**config.mk**
```make
export PLATFORM = ihp-sg13g2
export DESIGN_NAME = ram_march_bist_flat
export DESIGN_NICKNAME = d
export VERILOG_FILES = /design/src/rtl/ram_bist_pkg.sv /design/src/rtl/ram_march_bist_if.sv /design/src/rtl/bist_addr_gen.sv /design/src/rtl/ram_march_bist.sv /design/src/flat_wrapper.sv
export SDC_FILE = /design/constraint.sdc
export NUM_CORES = 1
export LEC_CHECK = 0
export ABC_AREA = 1
export BUFFER_PORTS_ARGS = -buffer_cell sg13g2_buf_2
export CAP_MARGIN = 20
export CORE_MARGIN = 22
export CORE_UTILIZATION = 30
export CTS_BUF_LIST = sg13g2_buf_4 sg13g2_buf_8 sg13g2_buf_16
export CTS_CLUSTER_DIAMETER = 80
export DETAILED_ROUTE_END_ITERATION = 10
export MAX_ROUTING_LAYER = Metal4
export PLACE_DENSITY = 0.47
export SYNTH_ARGS = -nofsm -noshare
export SYNTH_HDL_FRONTEND = slang
export SYNTH_SLANG_ARGS = --single-unit
export TNS_END_PERCENT = 50
```
**constraint.sdc**
```tcl
create_clock -name clk -period 1.45 [get_ports clk]
set_input_delay 0.145 -clock clk [delete_from_list [all_inputs] [get_ports clk]]
set_output_delay 0.145 -clock clk [all_outputs]
set_load 0.02 [all_outputs]
```
**src/rtl/ram_bist_pkg.sv**
```systemverilog
// Shared types and constants for the March C- style RAM BIST.
package ram_bist_pkg;

    typedef enum logic [2:0] {IDLE, M0, M1, M2, M3, DONE} state_e;

    // Second phase is a write in M1/M2 and a pure check in M3.
    typedef enum logic {RD, WR_CHK} phase_e;

    localparam logic [7:0] BG_DEF = 8'h55;

    localparam logic DIR_UP = 1'b1;
    localparam logic DIR_DN = 1'b0;

endpackage

```
**src/rtl/ram_march_bist_if.sv**
```systemverilog
// RAM port bundle between the BIST initiator (master) and the RAM (slave).
interface ram_march_bist_if #(
    parameter int ADDR_W = 4,
    parameter int DATA_W = 8
);
    logic              mem_we;
    logic [ADDR_W-1:0] mem_addr;
    logic [DATA_W-1:0] mem_din;
    logic [DATA_W-1:0] mem_dout;

    modport master (output mem_we, mem_addr, mem_din, input mem_dout);
    modport slave  (input mem_we, mem_addr, mem_din, output mem_dout);
endinterface

```
**src/rtl/bist_addr_gen.sv**
```systemverilog
// Up/down address counter for the March elements; load snaps to the element start.
module bist_addr_gen
    import ram_bist_pkg::*;
#(
    parameter int ADDR_W = 4
) (
    input  logic              clk,
    input  logic              rst_n,
    input  logic              ld_i,
    input  logic              ld_up_i,
    input  logic              step_i,
    input  logic              up_i,
    output logic [ADDR_W-1:0] addr_o,
    output logic              last_o
);
    logic [ADDR_W-1:0] addr_q, addr_d;

    always_comb begin
        addr_d = addr_q;
        if (ld_i)
            addr_d = (ld_up_i == DIR_UP) ? '0 : '1;
        else if (step_i)
            addr_d = (up_i == DIR_UP) ? addr_q + ADDR_W'(1) : addr_q - ADDR_W'(1);
    end

    always_ff @(posedge clk or negedge rst_n) begin
        if (!rst_n) addr_q <= '0;
        else        addr_q <= addr_d;
    end

    assign addr_o = addr_q;
    // Last address of the element in the current sweep direction.
    assign last_o = (up_i == DIR_UP) ? (addr_q == '1) : (addr_q == '0);
endmodule

```
**src/rtl/ram_march_bist.sv**
```systemverilog
// March BIST initiator: sequences M0..M3 over the RAM, compares read data, reports results.
module ram_march_bist
    import ram_bist_pkg::*;
#(
    parameter int              ADDR_W = 4,
    parameter int              DATA_W = 8,
    parameter logic [DATA_W-1:0] BG   = DATA_W'(BG_DEF)
) (
    input  logic              clk,
    input  logic              rst_n,
    input  logic              start,
    output logic              busy,
    output logic              done,
    output logic              pass,
    output logic [ADDR_W-1:0] fail_addr,
    output logic [DATA_W-1:0] fail_data,
    output logic [7:0]        err_cnt,
    ram_march_bist_if.master  mem
);
    state_e            state_q;
    phase_e            phase_q;
    logic              busy_q, done_q, pass_q, we_q;
    logic [DATA_W-1:0] din_q, fail_data_q;
    logic [ADDR_W-1:0] fail_addr_q, addr;
    logic [7:0]        err_q, err_d;
    logic              ld, ld_up, step, up, last, cmp_en, mism;
    logic [DATA_W-1:0] exp_d;

    bist_addr_gen #(.ADDR_W(ADDR_W)) u_addr (
        .clk(clk), .rst_n(rst_n), .ld_i(ld), .ld_up_i(ld_up),
        .step_i(step), .up_i(up), .addr_o(addr), .last_o(last)
    );

    // Counter control and compare enable for the cycle now on the RAM ports.
    always_comb begin
        ld = 1'b0; ld_up = DIR_UP; step = 1'b0; up = DIR_UP;
        cmp_en = 1'b0; exp_d = BG;
        unique case (state_q)
            IDLE: begin ld = start; end
            M0: begin
                if (last) ld = 1'b1; else step = 1'b1;
            end
            M1, M2, M3: begin
                up    = (state_q == M1) ? DIR_UP : DIR_DN;
                exp_d = (state_q == M2) ? ~BG : BG;
                if (phase_q == WR_CHK) begin
                    cmp_en = 1'b1;
                    if (last) begin
                        ld    = 1'b1;
                        ld_up = (state_q == M3) ? DIR_UP : DIR_DN;
                    end else begin
                        step = 1'b1;
                    end
                end
            end
            default: ;
        endcase
    end

    assign mism  = cmp_en && (mem.mem_dout != exp_d);
    assign err_d = (mism && err_q != 8'hFF) ? err_q + 8'd1 : err_q;

    always_ff @(posedge clk or negedge rst_n) begin
        if (!rst_n) begin
            state_q <= IDLE;   phase_q <= RD;
            busy_q  <= 1'b0;   done_q  <= 1'b0;  pass_q <= 1'b0;  we_q <= 1'b0;
            din_q   <= '0;     fail_addr_q <= '0; fail_data_q <= '0; err_q <= '0;
        end else begin
            unique case (state_q)
                IDLE: begin
                    done_q <= 1'b0;
                    if (start) begin
                        state_q <= M0;   busy_q <= 1'b1;
                        we_q    <= 1'b1; din_q  <= BG;
                        err_q   <= '0;   pass_q <= 1'b0;
                        fail_addr_q <= '0; fail_data_q <= '0;
                    end
                end
                M0: if (last) begin
                    state_q <= M1; phase_q <= RD; we_q <= 1'b0;
                end
                M1, M2: begin
                    if (phase_q == RD) begin
                        phase_q <= WR_CHK; we_q <= 1'b1;
                        din_q   <= (state_q == M1) ? ~BG : BG;
                    end else begin
                        phase_q <= RD; we_q <= 1'b0;
                        if (last) state_q <= (state_q == M1) ? M2 : M3;
                    end
                end
                M3: begin
                    if (phase_q == RD) begin
                        phase_q <= WR_CHK;
                    end else begin
                        phase_q <= RD;
                        if (last) begin
                            state_q <= DONE; busy_q <= 1'b0; done_q <= 1'b1;
                            pass_q  <= (err_d == 8'd0); din_q <= '0;
                        end
                    end
                end
                DONE: begin state_q <= IDLE; done_q <= 1'b0; end
                default: state_q <= IDLE;
            endcase
            // Only the first mismatch of a run is captured; later ones just count.
            if (mism) begin
                err_q <= err_d;
                if (err_q == 8'd0) begin
                    fail_addr_q <= addr;
                    fail_data_q <= mem.mem_dout;
                end
            end
        end
    end

    assign busy         = busy_q;
    assign done         = done_q;
    assign pass         = pass_q;
    assign fail_addr    = fail_addr_q;
    assign fail_data    = fail_data_q;
    assign err_cnt      = err_q;
    assign mem.mem_we   = we_q;
    assign mem.mem_addr = addr;
    assign mem.mem_din  = din_q;
endmodule

```
**src/flat_wrapper.sv**
```systemverilog
// flat-port wrapper written by rule: the top's interface ports become plain ports
module ram_march_bist_flat import ram_bist_pkg::*;
#(
    parameter int              ADDR_W = 4,
    parameter int              DATA_W = 8,
    parameter logic [DATA_W-1:0] BG   = DATA_W'(BG_DEF)
)
  (clk, rst_n, start, busy, done, pass, fail_addr, fail_data, err_cnt, mem_mem_we, mem_mem_addr, mem_mem_din, mem_mem_dout);
  ram_march_bist_if #(.ADDR_W(ADDR_W), .DATA_W(DATA_W)) mem_i ();
  input  logic clk;
  input  logic rst_n;
  input  logic start;
  output logic busy;
  output logic done;
  output logic pass;
  output logic [ADDR_W-1:0] fail_addr;
  output logic [DATA_W-1:0] fail_data;
  output logic [7:0] err_cnt;
  output wire logic [$bits(mem_i.mem_we)-1:0] mem_mem_we;
  output wire logic [$bits(mem_i.mem_addr)-1:0] mem_mem_addr;
  output wire logic [$bits(mem_i.mem_din)-1:0] mem_mem_din;
  input wire logic [$bits(mem_i.mem_dout)-1:0] mem_mem_dout;
  assign mem_mem_we = mem_i.mem_we;
  assign mem_mem_addr = mem_i.mem_addr;
  assign mem_mem_din = mem_i.mem_din;
  assign mem_i.mem_dout = mem_mem_dout;
  ram_march_bist #(.ADDR_W(ADDR_W), .DATA_W(DATA_W), .BG(BG)) u_core (.clk(clk), .rst_n(rst_n), .start(start), .busy(busy), .done(done), .pass(pass), .fail_addr(fail_addr), .fail_data(fail_data), .err_cnt(err_cnt), .mem(mem_i));
endmodule
```
==> impl_metrics.prom, run 1 <==
# TYPE chip_impl_metric gauge
chip_impl_info{name="outcome",value="finished, final reports clean"} 1
chip_impl_metric{name="timing.fmax",unit="MHz"} 755
chip_impl_metric{name="numPortBuffers",unit=""} 46
chip_impl_info{name="reg2reg_to",value="u_core.pass$_DFFE_PN0P_"} 1
chip_impl_metric{name="route.final.wire_length",unit="mm"} 7.61
chip_impl_metric{name="finClkSkew",unit="ps"} 5.32
chip_impl_metric{name="cts_hold_buf",unit=""} 0
chip_impl_info{name="setup.worst_path.start_class",value="flop"} 1
chip_impl_metric{name="syn_nets",unit=""} 258
chip_impl_info{name="synth_comb_area_leader",value="simple AND/OR/NAND/NOR gates"} 1
chip_impl_metric{name="dieWidth",unit="um"} 151
chip_impl_metric{name="drt-pass1-iter-count",unit=""} 4
chip_impl_metric{name="core_region_area",unit="um2"} 11300
chip_impl_metric{name="placed_cells",unit=""} 306
chip_impl_metric{name="taps",unit=""} 0
chip_impl_metric{name="wl_metal3",unit="mm"} 3.16
chip_impl_metric{name="synth_cell_type_count",unit=""} 26
chip_impl_metric{name="detailed_place_hpwl",unit="mm"} 6.08
chip_impl_info{name="synth-main-ff-cell",value="sg13g2_dfrbpq_1"} 1
chip_impl_metric{name="gpl.final_weighted_congestion",unit=""} 0.608
chip_impl_metric{name="syn_inst",unit=""} 247
chip_impl_metric{name="final-max-slew-violation-count",unit=""} 0
chip_impl_info{name="cts_tree",value="done"} 1
chip_impl_info{name="timing.hold.worst.class",value="input port to async pin"} 1
chip_impl_metric{name="fin_area",unit="um2"} 4200
chip_impl_metric{name="cp_slowest_stage_delay",unit="ps"} 210
chip_impl_metric{name="routed_wire_length_per_instance",unit="um"} 23.1
chip_impl_metric{name="cp_max_fo",unit=""} 5
chip_impl_info{name="synth_top_cells_by_area",value="sg13g2_dfrbpq_1 48%, sg13g2_nand2_1 11%, sg13g2_nand3_1 8.6%, sg13g2_o21ai_1 7.3%, sg13g2_inv_1 5.2%"} 1
chip_impl_metric{name="finalSetupViolations",unit=""} 0
chip_impl_metric{name="drive_above_1_share",unit="%"} 23.7
chip_impl_metric{name="h-tree-depth",unit=""} 3
chip_impl_metric{name="timing.max_slew.rel_slack",unit="%"} 90.6
chip_impl_metric{name="yosys.area_share.xor_xnor",unit="%"} 2.09
chip_impl_info{name="critPathCaptureType",value="flop"} 1
chip_impl_metric{name="slew_worst_pin",unit="ps"} 235
chip_impl_metric{name="first_global_vias",unit=""} 1840
chip_impl_metric{name="ant_nets",unit=""} 0
chip_impl_metric{name="post_synthesis_instance_area",unit="um2"} 3470
chip_impl_metric{name="rows",unit=""} 28
chip_impl_metric{name="r2r_slack",unit="ps"} 130
chip_impl_metric{name="max-clock-path-buffers",unit=""} 2
chip_impl_metric{name="layout.nets",unit=""} 336
chip_impl_metric{name="grt_usage",unit="%"} 6.30
chip_impl_metric{name="pin_count_of_the_biggest_net_entering_global_routing",unit=""} 9
chip_impl_metric{name="post_synth_and_or_nand_nor_area_fraction",unit="%"} 29.1
chip_impl_metric{name="post_synth.cell_area_avg",unit="um2"} 14.0
chip_impl_metric{name="period_needed",unit="ps"} 1320
chip_impl_metric{name="maximum_vdd_ir_drop",unit="V"} 0.00918
chip_impl_info{name="netlist.top_cell.by_area",value="sg13g2_dfrbpq_1"} 1
chip_impl_metric{name="diodes",unit=""} 0
chip_impl_metric{name="remaining_drc_errors",unit=""} 0
chip_impl_metric{name="synthMuxAreaShare",unit="%"} 0.524
chip_impl_metric{name="gr-total-overflow",unit=""} 0
chip_impl_metric{name="yosys.area.top_type_share",unit="%"} 48.1
chip_impl_metric{name="tritoncts_num_sinks",unit=""} 34
chip_impl_metric{name="route.vias.total",unit=""} 1818
chip_impl_metric{name="worst_skew_pair.late_latency",unit="ps"} 230
chip_impl_metric{name="area_growth",unit="%"} 21.2
chip_impl_metric{name="worst_r2r_path_depth",unit=""} 10
chip_impl_info{name="cts_root_buffer",value="sg13g2_buf_4"} 1
chip_impl_metric{name="arrival",unit="ps"} 1430
chip_impl_metric{name="ys_seq_elements",unit=""} 34
chip_impl_metric{name="route.layer.metal2.wl",unit="mm"} 4.30
chip_impl_metric{name="share_of_synthesized_area_occupied_by_flip_flops_and_latches",unit="%"} 48.1
chip_impl_info{name="critical_path.cell_chain",value="nor2_2 > nand2_2 > a21oi_2 > nand2_1 > nor2_2 > buf_2 > nand4_1 > nand2_1 > nand3_1 > nand2_1"} 1
chip_impl_metric{name="routed_via_density",unit=""} 5.53
chip_impl_metric{name="start_util",unit="%"} 30.6
chip_impl_metric{name="powerDensity",unit="nW/um2"} 1010
chip_impl_metric{name="overall_die_area",unit="um2"} 22900
chip_impl_metric{name="cp_data_required_time",unit="ps"} 1560
chip_impl_metric{name="clk_pin_slew",unit="ps"} 40
chip_impl_metric{name="instances_no_fill",unit=""} 329
chip_impl_metric{name="drt_iter0_markers",unit=""} 97
chip_impl_metric{name="fp.dieH",unit="um"} 151
chip_impl_metric{name="synth_compound_gate_area_share",unit="%"} 11.1
chip_impl_info{name="critPathSlowestCell",value="sg13g2_dfrbpq_2"} 1
chip_impl_info{name="r2r-start",value="u_core.state_q[1]$_DFFE_PN0P_"} 1
chip_impl_info{name="most_frequent_cell_after_synthesis",value="sg13g2_nand2_1"} 1
chip_impl_metric{name="leakage",unit="nW"} 455
chip_impl_metric{name="yosysWarnings",unit=""} 1
chip_impl_info{name="synth_commonest_cells",value="53 x sg13g2_nand2_1, 34 x sg13g2_dfrbpq_1, 33 x sg13g2_inv_1, 33 x sg13g2_nand3_1, 28 x sg13g2_o21ai_1"} 1
chip_impl_metric{name="tritoncts.num_buffers",unit=""} 9
chip_impl_metric{name="dpl_cell_area",unit="um2"} 3940
chip_impl_metric{name="min_period_over_period",unit="%"} 91.3
chip_impl_info{name="critical-path-top-cell-by-count",value="sg13g2_nand2_1"} 1
chip_impl_metric{name="ios",unit=""} 47
chip_impl_metric{name="metal4_wirelength",unit="um"} 141
chip_impl_info{name="timing_worst_setup_path_type",value="flop to flop"} 1
chip_impl_metric{name="grt_antenna_before_repair",unit=""} 0
chip_impl_metric{name="fanout_violations",unit=""} 0
chip_impl_metric{name="final_hold_viol_count",unit=""} 0
chip_impl_metric{name="wire_length_of_the_first_global_routing_pass",unit="mm"} 11.5
chip_impl_metric{name="maxCapViolCount",unit=""} 0
timing repair:
item,4_1_cts,5_1_grt
endpoints found under the setup margin,0,21
setup buffers,0,8
endpoints found under the hold margin,0,0
gates resized for setup,0,12
area by class of cell:
cell class / count / area (um2)
multi-input combinational: 168 / 1510
timing repair buffer: 77 / 655
clock buffer: 9 / 131
sequential: 34 / 1670
inverter: 35 / 196
fill: 787 / 7130
clock inverter: 6 / 32.7
placed cells by master (no fill, tap or decap):
master           count
sg13g2_inv_2         3
sg13g2_mux2_1        1
sg13g2_dfrbpq_2      3
sg13g2_nor2_2        6
sg13g2_xor2_1        1
sg13g2_nand3_1      33
sg13g2_nor2b_1       1
sg13g2_a21oi_1       5
sg13g2_nand2b_1      1
sg13g2_nor2_1       10
sg13g2_and3_1        1
sg13g2_o21ai_1      28
sg13g2_nor3_2        1
sg13g2_xnor2_1       4
sg13g2_nand4_1       2
sg13g2_a21oi_2       1
sg13g2_nor3_1        5
sg13g2_dfrbpq_1     31
sg13g2_buf_4        10
sg13g2_a22oi_1       6
sg13g2_nand2_1      51
sg13g2_inv_1        38
sg13g2_nand3b_1      1
sg13g2_nor4_1        3
sg13g2_buf_1        27
sg13g2_buf_2        49
sg13g2_a21o_1        1
sg13g2_nand2_2       5
sg13g2_and2_1        1
worst max path at each step:
stage / startpoint / end / slack [ps]
floorplan: u_core.err_cnt[2]$_DFFE_PN0P_ / u_core.pass$_DFFE_PN0P_ / 250
global placement: u_core.state_q[0]$_DFFE_PN0P_ / u_core.pass$_DFFE_PN0P_ / 30
detailed placement: u_core.state_q[0]$_DFFE_PN0P_ / u_core.pass$_DFFE_PN0P_ / 30
CTS: u_core.state_q[2]$_DFFE_PN0P_ / u_core.pass$_DFFE_PN0P_ / 20
global route: u_core.state_q[1]$_DFFE_PN0P_ / u_core.pass$_DFFE_PN0P_ / -20
finish: u_core.state_q[1]$_DFFE_PN0P_ / u_core.pass$_DFFE_PN0P_ / 130
state kept, by name, summed over array words and instances (netlist names), 2 cells and up:
name                  count
u_core.fail_data          8
u_core.u_addr.addr_o      4
u_core.mem.mem_din        2
u_core.fail_addr          4
u_core.err_cnt            8
u_core.state_q            3
per-layer routing:
| metal | track usage (%) | part of all wire, % |
|---|---|---|
| Metal5 | - | 0 |
| Metal4 | 0 | 1.9 |
| Metal3 | 7.08 | 42 |
| Metal2 | 11.6 | 57 |
power by group:
group          total [mW]  switching [mW]  internal [mW]
Sequential           1.98           0.185           1.79
Clock               0.469           0.229          0.239
Combinational        1.80            1.11          0.695
Total                4.25            1.52           2.73
cell families (layout without fill, tap and decap cells):
family                    count (synthesis)  in the layout
xor gates and xnor gates                  5              5
DFF                                      34             34
muxes                                     1              1
buffers and inverters                    45            127
AOI/OAI and AO/OA                        41             41
and+or+nand+nor                         121            121
per-stage QoR:
stage          utilization (%)  setup slack [ps]  TNS, ps  power (mW)  hold slack, ps
6_report                  37.1               126        0        4.25            80.7
5_1_grt                   37.1             -16.8    -16.8        4.56            59.7
4_1_cts                   36.2              21.0        0        4.22            72.3
3_5_place_dp              34.8              30.6        0        3.73             289
3_3_place_gp              34.8              33.3        0        3.75             285
2_1_floorplan                -               246        0        3.19             242
critical path, delay by kind of cell (launching register included):
family	cells	cell delay (ps)
and+or+nand+nor	8	800
buffers and inverters	1	120
DFF	1	210
AOI/OAI and AO/OA	1	90
Note: power is estimated with default switching activity, not from simulation.
==> inputs of run 2 (changes only) <==
==> constraint.sdc (replaced) <==
create_clock -name clk -period 1.45 [get_ports clk]
set_input_delay 0.145 -clock clk [delete_from_list [all_inputs] [get_ports clk]]
set_output_delay 0.145 -clock clk [all_outputs]
set_load 0.1 [all_outputs]
==> impl_metrics.prom, run 2 (same netlist as run 1, synthesis figures left out) <==
# TYPE chip_impl_metric gauge
chip_impl_info{name="outcome",value="finished, final reports clean"} 1
chip_impl_metric{name="ios",unit=""} 47
chip_impl_metric{name="fp.dieH",unit="um"} 151
chip_impl_metric{name="period_needed",unit="ps"} 1320
chip_impl_metric{name="drt-pass1-iter-count",unit=""} 4
chip_impl_metric{name="core_region_area",unit="um2"} 11300
chip_impl_metric{name="maximum_vdd_ir_drop",unit="V"} 0.00849
chip_impl_metric{name="timing.setup.tns",unit="ps"} 0
chip_impl_info{name="setup.worst_path.start_class",value="flop"} 1
chip_impl_metric{name="overall_die_area",unit="um2"} 22900
chip_impl_metric{name="final_core_util",unit="%"} 36.6
chip_impl_metric{name="drive_above_1_share",unit="%"} 25.6
chip_impl_metric{name="filler_cell_count",unit=""} 762
chip_impl_info{name="rsz_0062_raised_after_global_routing",value="no"} 1
chip_impl_info{name="cts_tree",value="done"} 1
chip_impl_info{name="startpoint_of_the_most_critical_setup_path",value="u_core.err_cnt[2]$_DFFE_PN0P_"} 1
chip_impl_info{name="layout.cells.most_common",value="sg13g2_nand2_1"} 1
chip_impl_metric{name="detailed_place_hpwl",unit="mm"} 5.87
chip_impl_metric{name="grt_antenna_before_repair",unit=""} 0
chip_impl_metric{name="min_period_over_period",unit="%"} 91.3
chip_impl_metric{name="clk_pin_slew",unit="ps"} 40
chip_impl_metric{name="route.final.wire_length",unit="mm"} 7.37
chip_impl_metric{name="first_global_vias",unit=""} 1862
chip_impl_metric{name="cp_max_fo",unit=""} 6
chip_impl_metric{name="finClkSkew",unit="ps"} 9.38
chip_impl_metric{name="tritoncts.num_buffers",unit=""} 9
chip_impl_metric{name="finalSetupViolations",unit=""} 0
chip_impl_metric{name="gr-total-overflow",unit=""} 0
chip_impl_metric{name="layout.area.seq",unit="um2"} 1680
chip_impl_metric{name="routed_wire_length_per_instance",unit="um"} 23.0
chip_impl_metric{name="drt_iter0_markers",unit=""} 61
chip_impl_metric{name="timing.max_slew.rel_slack",unit="%"} 91.2
chip_impl_metric{name="gpl.final_weighted_congestion",unit=""} 0.635
chip_impl_info{name="r2r-start",value="u_core.err_cnt[2]$_DFFE_PN0P_"} 1
chip_impl_metric{name="wire_length_of_the_first_global_routing_pass",unit="mm"} 11.4
chip_impl_info{name="mostFrequentLayoutCells",value="50 x sg13g2_nand2_1, 48 x sg13g2_buf_2, 40 x sg13g2_inv_1"} 1
chip_impl_info{name="cts_root_buffer",value="sg13g2_buf_4"} 1
chip_impl_metric{name="final-max-slew-violation-count",unit=""} 0
chip_impl_metric{name="final_hold_viol_count",unit=""} 0
chip_impl_metric{name="multiInputGateArea",unit="um2"} 1510
chip_impl_metric{name="slew_worst_pin",unit="ps"} 220
chip_impl_metric{name="ant_nets",unit=""} 0
chip_impl_info{name="critPathCaptureType",value="flop"} 1
chip_impl_info{name="reg2reg_to",value="u_core.pass$_DFFE_PN0P_"} 1
chip_impl_metric{name="worst_skew_pair.late_latency",unit="ps"} 230
chip_impl_metric{name="cp_data_required_time",unit="ps"} 1560
chip_impl_metric{name="area_growth",unit="%"} 19.7
chip_impl_metric{name="arrival",unit="ps"} 1440
chip_impl_metric{name="tritoncts_num_sinks",unit=""} 34
chip_impl_metric{name="timing.fmax",unit="MHz"} 755
chip_impl_metric{name="maxCapViolCount",unit=""} 0
chip_impl_metric{name="layout.nets",unit=""} 326
chip_impl_metric{name="remaining_drc_errors",unit=""} 0
chip_impl_metric{name="fanout_violations",unit=""} 0
chip_impl_metric{name="routed_via_density",unit=""} 5.59
chip_impl_metric{name="leakage",unit="nW"} 463
chip_impl_metric{name="start_util",unit="%"} 30.6
chip_impl_metric{name="powerDensity",unit="nW/um2"} 1270
chip_impl_metric{name="numPortBuffers",unit=""} 46
chip_impl_metric{name="dieWidth",unit="um"} 151
chip_impl_metric{name="cts_hold_buf",unit=""} 0
chip_impl_metric{name="grt_usage",unit="%"} 6.26
chip_impl_metric{name="route.vias.total",unit=""} 1788
chip_impl_info{name="worstSetupEndpoint",value="u_core.pass$_DFFE_PN0P_"} 1
chip_impl_metric{name="worst_r2r_path_depth",unit=""} 9
chip_impl_metric{name="taps",unit=""} 0
chip_impl_info{name="timing_worst_setup_path_type",value="flop to flop"} 1
chip_impl_metric{name="h-tree-depth",unit=""} 3
chip_impl_metric{name="pin_count_of_the_biggest_net_entering_global_routing",unit=""} 9
chip_impl_info{name="timing.hold.worst.class",value="input port to flop"} 1
chip_impl_metric{name="rows",unit=""} 28
chip_impl_metric{name="diodes",unit=""} 0
chip_impl_metric{name="r2r_slack",unit="ps"} 130
chip_impl_metric{name="max-clock-path-buffers",unit=""} 2
[run 2: cell types whose count changed in the layout (fill, tap and decap cells not counted), moves of 2 or more]
cell / before / now
sg13g2_buf_1: 27 / 17
sg13g2_dfrbpq_1: 31 / 25
sg13g2_dfrbpq_2: 3 / 9
sg13g2_inv_1: 38 / 40
[run 2: metal layers]
| layer | track usage, % | wire (um) |
|---|---|---|
| Metal2 | 11.8 | 4060 |
| Metal3 | 6.83 | 3230 |
| Metal4 | 0 | 76 |
| Metal5 | - | 0 |
[run 2: timing repair]
action,CTS,global route
hold endpoints to repair,0,0
gates resized for setup,0,7
setup endpoints to repair,0,21
setup buffers,0,3
[run 2: power by group]
group / total, mW / switching (mW) / internal, mW
sequential: 1.99 / 0.187 / 1.80
combinational: 2.79 / 2.10 / 0.692
clock: 0.489 / 0.247 / 0.242
total: 5.27 / 2.53 / 2.74
[run 2: per-stage QoR]
| stage | cell area (um2) | power (mW) | instances | setup slack (ps) | hold slack [ps] |
|---|---|---|---|---|---|
| after global placement | 3930 | 4.81 | 301 | 42.6 | 288 |
| after floorplan | 3480 | 4.22 | 247 | 28.4 | 242 |
| after CTS | 4100 | 5.29 | 317 | 21.9 | 103 |
| final | 4150 | 5.27 | 320 | 126 | 114 |
| after detailed placement | 3930 | 4.77 | 301 | 53.6 | 286 |
| after global routing | 4150 | 5.58 | 320 | 0.00144 | 103 |
[run 2: cell type report]
cell class                      instances  share of cell area (%)
Timing Repair Buffer                   67                    14.4
Clock buffer                            9                    3.15
Sequential cell                        34                    40.6
Clock inverter                          7                   0.919
Inverter                               35                    4.68
Multi-Input combinational cell        168                    36.3
[run 2: worst min path at each step]
stage,startpoint,cells past startpoint,end
CTS,mem_mem_dout[2],3,u_core.fail_data[2]$_DFF_PN0_
global placement,u_core.fail_addr[2]$_DFF_PN0_,2,u_core.fail_addr[2]$_DFF_PN0_
floorplan,rst_n,0,u_core.busy$_DFFE_PN0P_
global route,mem_mem_dout[7],3,u_core.fail_data[7]$_DFF_PN0_
finish,mem_mem_dout[2],3,u_core.fail_data[2]$_DFF_PN0_
detailed placement,u_core.fail_addr[2]$_DFF_PN0_,2,u_core.fail_addr[2]$_DFF_PN0_
[run 2: critical path, cell delays in order (launching register included)]
cell and delay (ps):
sg13g2_dfrbpq_2 220, sg13g2_nand2_1 80, sg13g2_nor3_1 190, sg13g2_nand3b_1 190
sg13g2_nand3_1 120, sg13g2_xor2_1 140, sg13g2_nand2_1 70, sg13g2_nor2_1 60
sg13g2_nand3_1 90, sg13g2_nand2_1 50
